===== src/rtl/mem_access_unit.sv =====
// -----------------------------------------------------------------------------
// mem_access_unit
//
// Load/store initiator for the byte-wide data memory used by the MEM stage.
// One byte, halfword or word request is accepted at a time. It is split into
// single-byte memory accesses in little-endian order. Loads return sign- or
// zero-extended data together with a one-cycle completion pulse.
//
// Request handshake:
//   - req_i is sampled only while the unit is idle (busy_o low).
//   - An accepted request raises busy_o from the accepting edge through the
//     done_o cycle, inclusive.
//   - done_o pulses for exactly one cycle, and err_o is valid alongside it.
//   - req_i seen while busy_o is high is dropped, not queued.
//
// Ports:
//   clk_i       clock, rising edge
//   rst_i       asynchronous reset, active low
//   req_i       request strobe
//   we_i        1 = store, 0 = load
//   size_i      00 byte, 01 halfword, 10 word, 11 illegal
//   sign_i      loads only: 1 = sign-extend, 0 = zero-extend
//   addr_i      byte address
//   wdata_i     store data; the low 8*N bits are used
//   busy_o      request in progress
//   done_o      one-cycle completion pulse
//   err_o       request rejected (valid with done_o)
//   rdata_o     load result; held until the next completion that updates it
//   memRead_o   memory read enable
//   memWrite_o  memory write enable
//   memAddr_o   memory byte address
//   memWData_o  memory write byte
//   memRData_i  memory read byte (combinational, same cycle)
//   dbg_state   current FSM state (0 IDLE, 1 ACCESS, 2 DONE)
// -----------------------------------------------------------------------------
module mem_access_unit #(
    parameter int ADDR_W = 5
) (
    input  logic        clk_i,
    input  logic        rst_i,
    input  logic        req_i,
    input  logic        we_i,
    input  logic [1:0]  size_i,
    input  logic        sign_i,
    input  logic [31:0] addr_i,
    input  logic [31:0] wdata_i,
    output logic        busy_o,
    output logic        done_o,
    output logic        err_o,
    output logic [31:0] rdata_o,
    output logic        memRead_o,
    output logic        memWrite_o,
    output logic [31:0] memAddr_o,
    output logic [7:0]  memWData_o,
    input  logic [7:0]  memRData_i,
    output logic [1:0]  dbg_state
);

    typedef enum logic [1:0] {
        IDLE   = 2'd0,
        ACCESS = 2'd1,
        DONE   = 2'd2
    } state_t;

    // Highest legal byte address in the data memory.
    localparam logic [32:0] LAST_BYTE = 33'((64'd1 << ADDR_W) - 64'd1);

    state_t      state;
    logic        we_q;
    logic        sign_q;
    logic [1:0]  size_q;
    logic [1:0]  k;
    logic [31:0] addr_q;
    logic [31:0] wdata_q;
    logic [31:0] rbuf;

    function automatic logic [2:0] size_bytes(input logic [1:0] size);
        case (size)
            2'b00:   return 3'd1;
            2'b01:   return 3'd2;
            default: return 3'd4;
        endcase
    endfunction

    logic [2:0]  req_n;
    logic [32:0] req_last;
    logic        req_err;

    // Rejection is decided entirely at capture time.
    // The 33-bit sum keeps addr + N - 1 from wrapping near 2^32.
    always_comb begin
        req_n    = size_bytes(size_i);
        req_last = {1'b0, addr_i} + {30'd0, req_n} - 33'd1;
        req_err  = (size_i == 2'b11)
                || (size_i == 2'b01 && addr_i[0])
                || (size_i == 2'b10 && addr_i[1:0] != 2'b00)
                || (req_last > LAST_BYTE)
                || ((addr_i >> ADDR_W) != 32'd0);
    end

    logic [1:0]  k_next;
    logic        k_last;
    logic [31:0] load_word;
    logic [31:0] load_ext;

    // load_word merges the byte currently on memRData_i into the partial
    // result. On the last access cycle it can therefore be extended and
    // registered straight into rdata_o on the same edge that enters DONE.
    always_comb begin
        k_next    = k + 2'd1;
        k_last    = (({1'b0, k} + 3'd1) == size_bytes(size_q));
        load_word = rbuf;
        load_word[{k, 3'b000} +: 8] = memRData_i;
        case (size_q)
            2'b00:   load_ext = {{24{sign_q & load_word[7]}}, load_word[7:0]};
            2'b01:   load_ext = {{16{sign_q & load_word[15]}}, load_word[15:0]};
            default: load_ext = load_word;
        endcase
    end

    assign dbg_state = state;

    always_ff @(posedge clk_i or negedge rst_i) begin
        if (!rst_i) begin
            state      <= IDLE;
            we_q       <= 1'b0;
            sign_q     <= 1'b0;
            size_q     <= 2'b00;
            k          <= 2'd0;
            addr_q     <= 32'd0;
            wdata_q    <= 32'd0;
            rbuf       <= 32'd0;
            busy_o     <= 1'b0;
            done_o     <= 1'b0;
            err_o      <= 1'b0;
            rdata_o    <= 32'd0;
            memRead_o  <= 1'b0;
            memWrite_o <= 1'b0;
            memAddr_o  <= 32'd0;
            memWData_o <= 8'd0;
        end else begin
            case (state)
                IDLE: begin
                    done_o <= 1'b0;
                    err_o  <= 1'b0;
                    if (req_i) begin
                        we_q    <= we_i;
                        sign_q  <= sign_i;
                        size_q  <= size_i;
                        addr_q  <= addr_i;
                        wdata_q <= wdata_i;
                        k       <= 2'd0;
                        rbuf    <= 32'd0;
                        busy_o  <= 1'b1;
                        if (req_err) begin
                            // Rejected requests skip memory entirely.
                            state   <= DONE;
                            done_o  <= 1'b1;
                            err_o   <= 1'b1;
                            rdata_o <= 32'd0;
                        end else begin
                            // Present byte 0 during the first ACCESS cycle.
                            state      <= ACCESS;
                            memRead_o  <= ~we_i;
                            memWrite_o <= we_i;
                            memAddr_o  <= addr_i;
                            memWData_o <= we_i ? wdata_i[7:0] : 8'd0;
                        end
                    end
                end

                ACCESS: begin
                    if (!we_q) begin
                        rbuf <= load_word;
                    end
                    if (k_last) begin
                        state      <= DONE;
                        memRead_o  <= 1'b0;
                        memWrite_o <= 1'b0;
                        memAddr_o  <= 32'd0;
                        memWData_o <= 8'd0;
                        done_o     <= 1'b1;
                        err_o      <= 1'b0;
                        if (!we_q) begin
                            rdata_o <= load_ext;
                        end
                    end else begin
                        k          <= k_next;
                        memAddr_o  <= addr_q + {30'd0, k_next};
                        memWData_o <= we_q ? wdata_q[{k_next, 3'b000} +: 8] : 8'd0;
                    end
                end

                DONE: begin
                    state  <= IDLE;
                    busy_o <= 1'b0;
                    done_o <= 1'b0;
                    err_o  <= 1'b0;
                end

                default: begin
                    state  <= IDLE;
                    busy_o <= 1'b0;
                    done_o <= 1'b0;
                    err_o  <= 1'b0;
                end
            endcase
        end
    end

endmodule


===== config.mk =====
export PLATFORM = ihp-sg13g2
export DESIGN_NAME = mem_access_unit
export DESIGN_NICKNAME = d
export VERILOG_FILES = /design/src/rtl/mem_access_unit.sv
export SDC_FILE = /design/constraint.sdc
export NUM_CORES = 1
export LEC_CHECK = 0
export BUFFER_PORTS_ARGS = -buffer_cell sg13g2_buf_1
export CELL_PAD_IN_SITES_DETAIL_PLACEMENT = 1
export CELL_PAD_IN_SITES_GLOBAL_PLACEMENT = 1
export CORE_UTILIZATION = 50
export DETAILED_ROUTE_END_ITERATION = 6
export PLACE_DENSITY = 0.95
export REMOVE_ABC_BUFFERS = 1
export SLEW_MARGIN = 20
export SYNTH_ARGS = -nofsm -noshare
export SYNTH_HDL_FRONTEND = slang
export SYNTH_SLANG_ARGS = --single-unit

===== constraint.sdc =====
create_clock -name clk_i -period 3.15 [get_ports clk_i]
set_clock_uncertainty 0.15 [all_clocks]
set_input_delay 0 -clock clk_i [delete_from_list [all_inputs] [get_ports clk_i]]
set_output_delay 0 -clock clk_i [all_outputs]
set_load 0.02 [all_outputs]

# Yosys cells after proc, flatten, opt, wreduce, memory -nomap -nowiden
# Index checks and enable logic that the tools add are counted.
[word_totals] regBits=181 input_bits=79 output_inout_bits=79
[op_classes] n_addsub=6 magnitude_cmp=1 eq_ne=12 shift=3 muxes=43 bitwise_logic=4 n_reduce_logical=20
[ops] cell="$mux 32" count=9
[ops] cell="$pmux 32 s2" count=4
[ops] cell="$mux 8" count=5
[ops] cell="$add 32x3->33" count=1
[ops] cell="$gt 33x5->1 const B" count=1
[ops] cell="$sub 33x1->33 const B" count=1
[ops] cell="$add 32x2->32" count=1
[ops] cell="$bwmux 32" count=1
[ops] cell="$reduce_bool 32->1" count=1
[ops] cell="$shift 8x7->32 const A" count=1
[ops] cell="$shiftx 32x6->8" count=1
[ops] cell="$shiftx 8x7->32" count=1
[ops] cell="$pmux 8 s2" count=1
[ops] cell="$ne 2x2->1 const B" count=6
[ops] cell="$pmux 3 s2" count=2
[ops] cell="$mux 2" count=5
[ops] cell="$pmux 1 s2" count=5
[ops] cell="$mux 1" count=9
[ops] cell="$reduce_and 3->1" count=3
[ops] cell="$pmux 2 s2" count=2
[ops] cell="$neg 5->7" count=1
[ops] cell="$eq 2x1->1 const B" count=3
[ops] cell="$logic_not 2->1" count=3
[ops] cell="$reduce_and 2->1" count=3
[ops] cell="other kinds (11)" count=19

# Logic depth before layout (Yosys ltp)
# Gate-level depths: netlist of the first run.
[logic_depth] depth_word=10 depth_mapped=15 depth_no_buf=9

# Worst setup path before layout of the first run
# Ideal clock, no wire load.
[synth_path] kind="input-to-reg" from="input port addr_i[13]" to="register rdata_o[10]" arrival_time_ns=1.737 slack_ns=1.140 stages=13 cell_sequence="buf_2 -> buf_2 -> nor4_1 -> a21oi_1 -> a221oi_1 -> and4_1 -> nand4_1 -> or4_1 -> buf_4 -> o21ai_1 -> buf_8 -> buf_8 -> mux2_1"
[synth_between] elab_chain_len=7 word_cells_on_any_way=8
[synth_lines] item="from (decl)" line_no="45" rtl="input logic [31:0] addr_i,"
[synth_lines] item="$add 32x3->33" line_no="93" rtl="req_last = {1'b0, addr_i} + {30'd0, req_n} - 33'd1;"
[synth_lines] item="$sub 33x1->33" line_no="93"
[synth_lines] item="$gt 33x5->1" line_no="97" rtl="|| (req_last > LAST_BYTE)"
[synth_lines] item="$logic_or 1x1->1" line_no="97"
[synth_lines] item="$logic_or 1x1->1 *" line_no="98" rtl="|| ((addr_i >> ADDR_W) != 32'd0);"
[synth_lines] item="$ne 2x2->1 (no source line) *"
[synth_lines] item="$reduce_and 5->1 (no source line) *"
[synth_lines] item="to (signal assigned)" line_no="185" rtl="rdata_o <= load_ext;"
[synth_lines] item="to (decl)" line_no="50" rtl="output logic [31:0] rdata_o,"
# Every way passes the cells marked *; elsewhere a longest branch is shown, timed or not.
# A chain may end at the register's enable or synchronous reset.

# Worst setup path in the final report of the first run
[layout_path] from="input port addr_i[4]" to="register rdata_o[28]"
[layout_between] elab_chain_len=7
[layout_lines] item="$add 32x3->33" line_no="93"
[layout_lines] item="$sub 33x1->33" line_no="93"
[layout_lines] item="$gt 33x5->1" line_no="97"
[layout_lines] item="$logic_or 1x1->1" line_no="97"
[layout_lines] item="$logic_or 1x1->1" line_no="98"
[layout_lines] item="$ne 2x2->1 (no source line)"
[layout_lines] item="$reduce_and 5->1 (no source line)"
# No other way between the ends.

==> flow_metrics.tcl, run 1 <==
set metrics [dict create \
    grt_max_degree 17 \
    run_status "finished, violations left" \
    worst_path_most_repeated_cell "sg13g2_buf_1" \
    finish.net_count 1490 \
    postSynth.topFlopCell "sg13g2_dfrbpq_1" \
    total_number_of_placement_rows 50 \
    yosys.area.top_type "sg13g2_dfrbpq_1" \
    route.antenna.remaining_nets 0 \
    critical_path.slowest_cell "sg13g2_dlygate4sd3_1" \
    synthCells 1100 \
    max-slew-margin-rel_pct 76.5 \
    max_fanout_violation_count 1 \
    grt.overflow.total 0 \
    post-synth-top-count-cell "sg13g2_dfrbpq_1" \
    p_int_mw 4.92 \
    share_clk_of_total_power_pct 38.5 \
    main_combinational_cell_family_by_area_after_synthesis "simple AND/OR/NAND/NOR gates" \
    finalMaxSlewViolations 0 \
    yosysUniqueCellTypes 34 \
    critPathKind "input port to flop" \
    multiInputGateArea_mm2 0.00868 \
    die_height_um 229 \
    route.detailed.wl_per_inst_um 40.7 \
    residual_drc 0 \
    cts-root-buf "sg13g2_buf_8" \
    gpl.final_weighted_congestion 0.557 \
    fmax_ghz 0.349 \
    synth.ff_latch_count 181 \
    setup-violations-final 0 \
    switchingPower_mw 1.19 \
    cts.repair.resized 0 \
    yosysSeqAreaShare_pct 47.3 \
    finalWorstPathRequiredPeriod_ns 2.87 \
    path_clk_slew_ns 0.03 \
    post_synth_xor_area_fraction_pct 3.02 \
    critPathMaxStageDelay_ns 0.38 \
    syn_area_per_cell_um2 17.1 \
    firstDrtPassIters 5 \
    synth.area.mux_share_pct 12.1 \
    startpoint_type "input port" \
    rsz0062_at_grt "no" \
    detailedPlacementHpwl_mm 35.6 \
    antenna_found_initial 0 \
    synth_top_area_share_pct 47.3 \
    vias_in_the_first_global_route 10132 \
    peakVddDrop_mv 4.13 \
    layout.filler_cells 2320 \
    drive_gt1_share_pct 4.08 \
    hold_class "input port to flop" \
    placeable_core_area_mm2 0.0366 \
    critical_path_arrival_ns 2.97 \
    netlist_top_cells_area "sg13g2_dfrbpq_1, sg13g2_mux2_1, sg13g2_nand2_1, sg13g2_o21ai_1, sg13g2_buf_1" \
    leakage_nw 863 \
    drt_first_iter_violations 922 \
    num_vias 10653 \
    final-hold-violation-count 0 \
    crit_fanout 8 \
    violations "fanout limit" \
    design.die.area_mm2 0.0523 \
    final_min_period_over_clock_period_pct 91.0 \
    p_comb_share_pct 8.3 \
    place.port_buffers 157 \
    viasPerCell 7.50 \
    num_tap_cells 0 \
    fin_worst_hold_slack_ns 0.0523 \
    start_util_pct 51.3 \
    tritoncts_buffer_count 49 \
    die_width_um 229 \
    wire_length_of_the_first_global_routing_pass_mm 81.0 \
    clock_tree.buffer_depth 3 \
    worst_path_cell_trace "dlygate4sd3_1 -> buf_1 -> buf_1 -> nand3_1 -> a21o_1 -> a221oi_1 -> nor2_1 -> xnor2_1 -> nand4_1 -> or4_1 -> o21ai_1 -> buf_2 -> buf_1 -> mux2_1" \
    synthSimpleGateAreaFrac_pct 19.1 \
    total_power_mw 6.11 \
    required_ns 3.25 \
    power.switching_fraction_pct 19.5 \
    setup_total_negative_slack_ns 0 \
    synthTopCellsByCount "sg13g2_dfrbpq_1, sg13g2_nand2_1, sg13g2_o21ai_1" \
    routed_wl_mm 57.9 \
    synth-compound-area-share_pct 12.1 \
    synthToLayoutAreaGrowth_pct 21.1 \
    seq_power_share_pct 53.2 \
    insertedDiodeCount 0 \
    design.portCount 158 \
    yosys_warnings 1 \
    endpoint_kind "flop" \
    power.density_mw_per_mm2 269 \
    htree_num_levels 5 \
    max-cap-violations 0 \
    tritoncts "done" \
    seq_area_mm2 0.00887 \
    synthesized_cell_area_mm2 0.0188 \
    cts.sinks 181 \
    layout.core_utilization_pct 62.2 \
    worstMarginPinSlew_ns 0.590 \
    clk-insertion-delay-late_ns 0.38 \
    grtUsageTotal_pct 13.6 \
]
## logic make-up after synthesis
logic type                count (synthesis)
and+or+nand+nor                         405
xor gates and xnor gates                 39
DFF                                     181
AOI/OAI and AO/OA                       223
muxes                                   116
buffers and inverters                   136
## critical path: cells and delay by family
kind / cells / cell delay [ns]
buffers and inverters: 5 / 1.11
AND/OR/NAND/NOR: 4 / 0.84
AO/OA/AOI/OAI: 3 / 0.68
multiplexers: 1 / 0.23
XOR/XNOR: 1 / 0.10
## path summary, 6_finish.rpt
| kind | slack (ns) | startpoint | end | cells past startpoint |
|---|---|---|---|---|
| max reg2reg | 0.44 | k[1] | memAddr_o[31] | 9 |
| min reg2reg | 0.14 | rbuf[24] | rbuf[24] | 2 |
| min | 0.05 | wdata_i[30] | wdata_q[30] | 3 |
| max in group asynchronous | 1.54 | rst_i | memAddr_o[31] | 6 |
| min in group asynchronous | 0.28 | rst_i | memRead_o | 2 |
| max | 0.28 | addr_i[4] | rdata_o[28] | 14 |
## registers in the layout (all words and copies together) (netlist names)
register,cells
addr_q,32
busy_o,1
dbg_state,2
done_o,1
err_o,1
k,2
memAddr_o,32
memRead_o,1
memWData_o,8
memWrite_o,1
rbuf,32
rdata_o,32
sign_q,1
size_q,2
wdata_q,32
we_q,1
## metal layers
| metal | up-vias | GRT usage, % | routed length, um |
|---|---|---|---|
| Metal5 | - | 0 | 74 |
| Metal4 | 18 | 1.21 | 5940 |
| Metal3 | 754 | 18.2 | 21900 |
| Metal2 | 5239 | 37.1 | 29900 |
| Metal1 | 4642 | - | - |
## what timing repair did
action / CTS / global route
hold endpoints to repair: 141 / 8
hold buffers: 81 / 8
setup buffers: 0 / 0
## cell type report
cell class / count / area share (%)
Sequential cell: 181 / 39.0
Multi-Input combinational cell: 783 / 38.2
Timing Repair Buffer: 360 / 15.1
Clock buffer: 49 / 6.62
Inverter: 36 / 0.862
Clock inverter: 11 / 0.263
## power by group through the flow
| stage | Sequential [mW] | Clock, mW | Combinational (mW) |
|---|---|---|---|
| after floorplan | 3.24 | 0 | 0.231 |
| after global placement | 3.25 | 0 | 0.377 |
| after detailed placement | 3.26 | 0 | 0.394 |
| after CTS | 3.24 | 2.31 | 0.468 |
| after global routing | 3.26 | 2.45 | 0.537 |
| final | 3.25 | 2.35 | 0.507 |
## layout by cell type, fill, tap and decap left out
| master | instances |
|---|---|
| sg13g2_nor4_1 | 12 |
| sg13g2_buf_16 | 16 |
| sg13g2_a21oi_1 | 34 |
| sg13g2_nand3_1 | 25 |
| sg13g2_nor3_1 | 19 |
| sg13g2_or2_1 | 12 |
| sg13g2_buf_8 | 33 |
| sg13g2_a21oi_2 | 1 |
| sg13g2_nor2_2 | 1 |
| sg13g2_nor2_1 | 52 |
| sg13g2_nand2b_1 | 7 |
| sg13g2_mux4_1 | 8 |
| sg13g2_nand4_1 | 18 |
| sg13g2_xnor2_1 | 21 |
| sg13g2_a21o_1 | 19 |
| sg13g2_buf_1 | 270 |
| sg13g2_inv_1 | 47 |
| sg13g2_nor4_2 | 6 |
| sg13g2_and2_1 | 25 |
| sg13g2_mux2_1 | 108 |
| sg13g2_and3_1 | 13 |
| sg13g2_nand3b_1 | 1 |
| sg13g2_a22oi_1 | 23 |
| sg13g2_or4_1 | 3 |
| sg13g2_o21ai_1 | 123 |
| sg13g2_dlygate4sd3_1 | 89 |
| sg13g2_nand2_1 | 180 |
| sg13g2_buf_2 | 1 |
| sg13g2_and4_1 | 23 |
| sg13g2_xor2_1 | 18 |
| sg13g2_dfrbpq_1 | 181 |
| sg13g2_a221oi_1 | 23 |
| sg13g2_nor2b_1 | 6 |
| sg13g2_or3_1 | 2 |
## through the flow
step | instance area (um2) | instances | setup slack, ns
5_1_grt | 22700 | 1420 | 0.223
4_1_cts | 22600 | 1412 | 0.540
3_3_place_gp | 19700 | 1271 | 0.525
2_1_floorplan | 17700 | 1000 | -0.843
6_report | 22700 | 1420 | 0.285
3_5_place_dp | 19700 | 1271 | 0.490
(Power assumes the default switching activity.)
==> inputs of run 2 (changes only) <==
--- a/config.mk
+++ b/config.mk
@@ -5,10 +5,11 @@
 export SDC_FILE = /design/constraint.sdc
 export NUM_CORES = 1
 export LEC_CHECK = 0
+export ABC_AREA = 1
 export BUFFER_PORTS_ARGS = -buffer_cell sg13g2_buf_1
 export CELL_PAD_IN_SITES_DETAIL_PLACEMENT = 1
 export CELL_PAD_IN_SITES_GLOBAL_PLACEMENT = 1
-export CORE_UTILIZATION = 50
+export CORE_UTILIZATION = 49
 export DETAILED_ROUTE_END_ITERATION = 6
 export PLACE_DENSITY = 0.95
 export REMOVE_ABC_BUFFERS = 1
==> flow_metrics.tcl, run 2 <==
set metrics [dict create \
    synthCells 1167 \
    total_number_of_placement_rows 49 \
    residual_drc 0 \
    max-slew-margin-rel_pct 83.3 \
    post-synth-top-count-cell "sg13g2_nand2_1" \
    tritoncts_buffer_count 49 \
    seq_power_share_pct 53.8 \
    clk-insertion-delay-late_ns 0.37 \
    critical-path-top-delay-family "simple AND/OR/NAND/NOR gates" \
    vias_in_the_first_global_route 9563 \
    viasPerCell 6.18 \
    globalRoutemetal3Util_pct 15.1 \
    endpoint_kind "flop" \
    worstMarginPinSlew_ns 0.418 \
    finalMaxSlewViolations 0 \
    power.switching_fraction_pct 19.6 \
    layout.filler_cells 2364 \
    htree_num_levels 5 \
    critPathMaxStageDelay_ns 0.27 \
    yosys.area.top_type "sg13g2_dfrbpq_1" \
    num_tap_cells 0 \
    critical_path.slowest_cell "sg13g2_dfrbpq_1" \
    gr-usage-metal4_pct 0.503 \
    total_power_mw 6.43 \
    design.die.area_mm2 0.0504 \
    crit_fanout 7 \
    rsz0062_at_grt "no" \
    synthToLayoutAreaGrowth_pct 25.3 \
    start_util_pct 50.2 \
    die_height_um 224 \
    route.detailed.wl_per_inst_um 29.5 \
    critPathKind "flop to flop" \
    placeable_core_area_mm2 0.0350 \
    wl_metal2_mm 26.2 \
    seq_area_mm2 0.00887 \
    critical_path_arrival_ns 3.01 \
    synth.ff_latch_count 181 \
    setup-violations-final 0 \
    insertedDiodeCount 0 \
    die_width_um 224 \
    gpl.final_weighted_congestion 0.521 \
    leakage_nw 785 \
    required_ns 3.25 \
    metal4RoutedLength_mm 2.22 \
    syn_area_per_cell_um2 15.1 \
    run_status "finished, violations left" \
    dp.cells 1369 \
    clock_tree.buffer_depth 3 \
    wire_length_on_metal3_mm 16.5 \
    p_int_mw 5.17 \
    num_vias 9400 \
    tritoncts "done" \
    antenna_found_initial 0 \
    share_clk_of_total_power_pct 35.5 \
    final-hold-violation-count 0 \
    grt.overflow.total 0 \
    violations "fanout limit" \
    synth_top_area_share_pct 50.4 \
    max-cap-violations 0 \
    grt_max_degree 17 \
    detailedPlacementHpwl_mm 30.9 \
    finish.net_count 1592 \
    firstDrtPassIters 4 \
    most-common-layout-cells "sg13g2_nand2_1, sg13g2_buf_1, sg13g2_dfrbpq_1, sg13g2_o21ai_1, sg13g2_inv_1" \
    routed_wl_mm 44.9 \
    worst_slack_ns 0.236 \
    gr-max-usage-layer "Metal2" \
    grtUsageTotal_pct 11.7 \
    postSynth.topFlopCell "sg13g2_dfrbpq_1" \
    drt_first_iter_violations 591 \
    most_common_cell_after_layout_fill_and_taps_aside "sg13g2_nand2_1" \
    finish.cell_count_without_fillers 1522 \
    setup_total_negative_slack_ns 0 \
    fmax_ghz 0.343 \
    path_clk_slew_ns 0.03 \
    switchingPower_mw 1.26 \
    yosysUniqueCellTypes 26 \
    wire_length_of_the_first_global_routing_pass_mm 69.5 \
    timing.critical_path.buf_inv 2 \
    hold_class "input port to flop" \
    yosysSeqAreaShare_pct 50.4 \
    startpoint_type "flop" \
    drive_gt1_share_pct 4.34 \
    multiInputGateArea_mm2 0.00762 \
    use_metal2_pct 33.3 \
    design.portCount 158 \
    cts-root-buf "sg13g2_buf_8" \
    final_min_period_over_clock_period_pct 92.5 \
    worst_path_cell_trace "xnor2_1 -> nor2_1 -> a21oi_2 -> nor3_2 -> nand4_1 -> nor3_2 -> nand4_1 -> buf_2 -> nor3_2 -> nand4_1 -> nor3_2 -> nand4_1 -> buf_1 -> nor2_1 -> nand2_1 -> nand2b_1 -> nand3_1 -> nand2_1" \
    synthTopCellsByCount "sg13g2_nand2_1, sg13g2_dfrbpq_1, sg13g2_o21ai_1" \
    finalWorstPathRequiredPeriod_ns 2.91 \
    place.port_buffers 157 \
    cts.sinks 181 \
    yosys_warnings 1 \
    power.density_mw_per_mm2 292 \
    p_comb_share_pct 10.7 \
    peakVddDrop_mv 6.93 \
    route.antenna.remaining_nets 0 \
    place_ws_ns 0.272 \
    synthesized_cell_area_mm2 0.0176 \
    netlist_top_cells_area "sg13g2_dfrbpq_1, sg13g2_nand2_1, sg13g2_o21ai_1, sg13g2_mux2_1, sg13g2_a21oi_1" \
    max_fanout_violation_count 1 \
]
run 2: cell types whose count changed after synthesis, moves of 17 or more:
| cell | change |
|---|---|
| sg13g2_a21o_1 | -18 |
| sg13g2_a21oi_1 | +44 |
| sg13g2_a221oi_1 | -23 |
| sg13g2_and2_1 | -24 |
| sg13g2_and4_1 | -23 |
| sg13g2_buf_2 | -17 |
| sg13g2_inv_1 | +78 |
| sg13g2_mux2_1 | -58 |
| sg13g2_nand2_1 | +96 |
| sg13g2_nor2_1 | +32 |
| sg13g2_o21ai_1 | +36 |
run 2: area by class of cell:
type	count	area share [%]
multi-input cells	814	34.6
clock inverters	11	0.272
repair buffers	353	15.3
inverters	114	2.82
clock buffers	49	6.82
flip-flops and latches	181	40.2
run 2: path summary, 6_finish.rpt:
path,from,end,slack [ns],cells after the start
max in group asynchronous,rst_i,addr_q[6],1.67,6
worst max-delay path,k[0],memAddr_o[26],0.24,18
worst max register to register,k[0],memAddr_o[26],0.24,18
worst min register to register,memWData_o[6],memWData_o[6],0.14,2
min in group asynchronous,rst_i,rdata_o[27],0.14,2
worst min-delay path,wdata_i[28],wdata_q[28],0.04,3
run 2: through the flow:
stage	cell area [um2]	hold WS (ns)	util, %
6_report	22000	0.0434	62.9
5_1_grt	22000	0.0279	62.9
4_1_cts	22000	0.0118	62.8
3_5_place_dp	19000	0.0423	54.2
3_3_place_gp	19000	0.0400	54.2
2_1_floorplan	17100	-0.0530	-
run 2: what timing repair did:
| item | in CTS | in global routing |
|---|---|---|
| setup buffers | 0 | 6 |
| resized for setup | 0 | 7 |
| hold buffers | 88 | 0 |
| setup endpoints to repair | 0 | 48 |
| endpoints found under the hold margin | 160 | 0 |
run 2: power groups by stage:
stage                     clock, mW  sequential, mW  combinational (mW)
after CTS                      2.28            3.45               0.668
final                          2.28            3.46               0.689
after floorplan                   0            3.49               0.334
after detailed placement          0            3.47               0.582
after global placement            0            3.46               0.558
after global routing           2.39            3.47               0.755
run 2: worst min-delay path, cell delays in order:
cell and delay (ns):
sg13g2_dlygate4sd3_1 0.34, sg13g2_buf_1 0.07, sg13g2_mux2_1 0.09
run 2: cells by family (layout without fill, tap and decap cells):
group,count (synthesis),after routing,synth area share [%]
AO/OA/AOI/OAI,269,269,14.2
multiplexers,50,50,5.16
XOR/XNOR,55,55,4.54
flip-flops,181,181,50.4
AND/OR/NAND/NOR,440,440,19.3
buffers and inverters,172,527,6.35
run 2: per-layer routing:
layer   part of all wire (%)  up-vias
Metal1                     -     4671
Metal2                    58     4434
Metal3                    37      295
Metal4                   4.9        0
Metal5                     0        -
==> inputs of run 3 (changes only) <==
--- a/config.mk
+++ b/config.mk
@@ -9,10 +9,11 @@
 export BUFFER_PORTS_ARGS = -buffer_cell sg13g2_buf_1
 export CELL_PAD_IN_SITES_DETAIL_PLACEMENT = 1
 export CELL_PAD_IN_SITES_GLOBAL_PLACEMENT = 1
-export CORE_UTILIZATION = 49
+export CORE_UTILIZATION = 45
 export DETAILED_ROUTE_END_ITERATION = 6
-export PLACE_DENSITY = 0.95
+export PLACE_DENSITY = 0.9
 export REMOVE_ABC_BUFFERS = 1
+export SKIP_CTS_REPAIR_TIMING = 1
 export SLEW_MARGIN = 20
 export SYNTH_ARGS = -nofsm -noshare
 export SYNTH_HDL_FRONTEND = slang
==> flow_metrics.tcl, run 3 (synthesis gave the netlist of run 2 again) <==
set metrics [dict create \
    min_delay_worst_endpoint "wdata_q[26]" \
    setup-violations-final 0 \
    cts-root-buf "sg13g2_buf_8" \
    finalMaxSlewViolations 0 \
    route.antenna.remaining_nets 0 \
    route.detailed.wl_per_inst_um 27.7 \
    crit_fanout 8 \
    place.port_buffers 157 \
    tritoncts_buffer_count 49 \
    wire_length_of_the_first_global_routing_pass_mm 61.1 \
    r2r_start "k[0]" \
    layout.filler_cells 2603 \
    final_area_mm2 0.0219 \
    design.die.area_mm2 0.0542 \
    grt.overflow.total 0 \
    path_clk_slew_ns 0.03 \
    regToRegEndpoint "memAddr_o[31]" \
    required_ns 3.23 \
    grtUsageTotal_pct 9.43 \
    startpoint_type "input port" \
    fmax_ghz 0.344 \
    vias_in_the_first_global_route 9041 \
    synthToLayoutAreaGrowth_pct 24.6 \
    design.portCount 158 \
    most-common-layout-cells "sg13g2_nand2_1, sg13g2_buf_1, sg13g2_dfrbpq_1, sg13g2_o21ai_1, sg13g2_inv_1" \
    clock_tree.buffer_depth 3 \
    detailedPlacementHpwl_mm 31.0 \
    multiInputGateArea_mm2 0.00761 \
    max-cap-violations 0 \
    insertedDiodeCount 0 \
    total_number_of_placement_rows 51 \
    leakage_nw 981 \
    tritoncts "done" \
    placeable_core_area_mm2 0.0380 \
    grt_max_degree 17 \
    finish.net_count 1586 \
    reg2regPathDepth 17 \
    endpoint_kind "flop" \
    power.density_mw_per_mm2 291 \
    gpl.final_weighted_congestion 0.510 \
    place_area_mm2 0.0190 \
    die_width_um 233 \
    hold_class "input port to flop" \
    viasPerCell 6.00 \
    finish.cell_count_without_fillers 1516 \
    start_util_pct 46.3 \
    seq_area_mm2 0.00887 \
    routed_wl_mm 42.1 \
    drt_first_iter_violations 459 \
    residual_drc 0 \
    finalWorstPathRequiredPeriod_ns 2.91 \
    timing.hold.worst.start "wdata_i[26]" \
    run_status "finished, violations left" \
    final_min_period_over_clock_period_pct 92.4 \
    htree_num_levels 5 \
    critPathKind "input port to flop" \
    critical_path_arrival_ns 3.00 \
    dp.cells 1373 \
    antenna_found_initial 0 \
    drive_gt1_share_pct 4.16 \
    final-hold-violation-count 0 \
    clk-insertion-delay-late_ns 0.37 \
    most_common_cell_after_layout_fill_and_taps_aside "sg13g2_nand2_1" \
    max-slew-margin-rel_pct 83.5 \
    num_vias 9095 \
    num_tap_cells 0 \
    peakVddDrop_mv 3.96 \
    total_power_mw 6.38 \
    cts.sinks 181 \
    violations "fanout limit" \
    worst-r2r-setup-slack_ns 0.33 \
    die_height_um 233 \
    firstDrtPassIters 5 \
    fin_worst_hold_slack_ns 0.0299 \
    hold_depth 3 \
    worstMarginPinSlew_ns 0.413 \
    max_fanout_violation_count 1 \
]
[run 3: layer usage]
layer / wire, um / track usage, % / vias to the layer above
Metal2: 24400 / 25.5 / 4216
Metal5: 24 / 0 / -
Metal4: 1800 / 0.145 / 5
Metal3: 15800 / 13.4 / 212
Metal1: - / - / 4662
[run 3: worst max path at each step]
| stage | cells after the start | slack [ns] | endpoint | start |
|---|---|---|---|---|
| after floorplan | 7 | -1.05 | rdata_o[16] | dbg_state[1] |
| after global placement | 28 | 0.33 | memAddr_o[30] | addr_i[3] |
| after detailed placement | 29 | 0.17 | memAddr_o[31] | addr_i[3] |
| after CTS | 16 | 0.34 | memAddr_o[31] | k[0] |
| after global routing | 28 | -0.04 | memAddr_o[27] | addr_i[4] |
| final | 28 | 0.24 | memAddr_o[27] | addr_i[4] |
[run 3: layout make-up]
cell class | count | share of cell area, %
clock buffer | 49 | 6.86
clock inverter | 11 | 0.273
inverter | 114 | 2.83
multi-input combinational | 814 | 34.7
sequential | 181 | 40.4
timing repair buffer | 347 | 14.9
[run 3: power by group]
| group | switching (mW) | internal (mW) |
|---|---|---|
| logic | 0.376 | 0.275 |
| registers | 0.0911 | 3.36 |
| clock network | 0.756 | 1.52 |
[run 3: critical path, cell delays in order]
cell                  delay [ns]
sg13g2_buf_1                0.10
sg13g2_dlygate4sd3_1        0.42
sg13g2_inv_1                0.09
sg13g2_nand2_1              0.06
sg13g2_nand2_1              0.11
sg13g2_nand3_1              0.07
sg13g2_nand2_1              0.09
sg13g2_nand2_1              0.05
sg13g2_nand2_1              0.07
sg13g2_nand2_1              0.05
sg13g2_nand2_1              0.08
sg13g2_nand2_1              0.05
sg13g2_nand2_1              0.08
sg13g2_nand2_1              0.06
sg13g2_nand2_1              0.08
sg13g2_nand2_1              0.05
sg13g2_nand2_1              0.10
sg13g2_xnor2_1              0.12
sg13g2_nor2_1               0.08
sg13g2_nand2_1              0.07
sg13g2_nor2_1               0.12
sg13g2_nand2_1              0.15
sg13g2_nand2_1              0.10
sg13g2_nand2_1              0.26
sg13g2_buf_4                0.18
sg13g2_buf_1                0.16
sg13g2_nand2_1              0.07
sg13g2_nand2_1              0.10
[run 3: stage by stage]
step | util, % | setup TNS, ns | worst slack, ns
2_1_floorplan | - | -67.88 | -1.05
3_3_place_gp | 50.0 | 0 | 0.326
3_5_place_dp | 50.0 | 0 | 0.170
4_1_cts | 54.1 | 0 | 0.336
5_1_grt | 57.6 | -0.0367 | -0.0357
6_report | 57.6 | 0 | 0.239
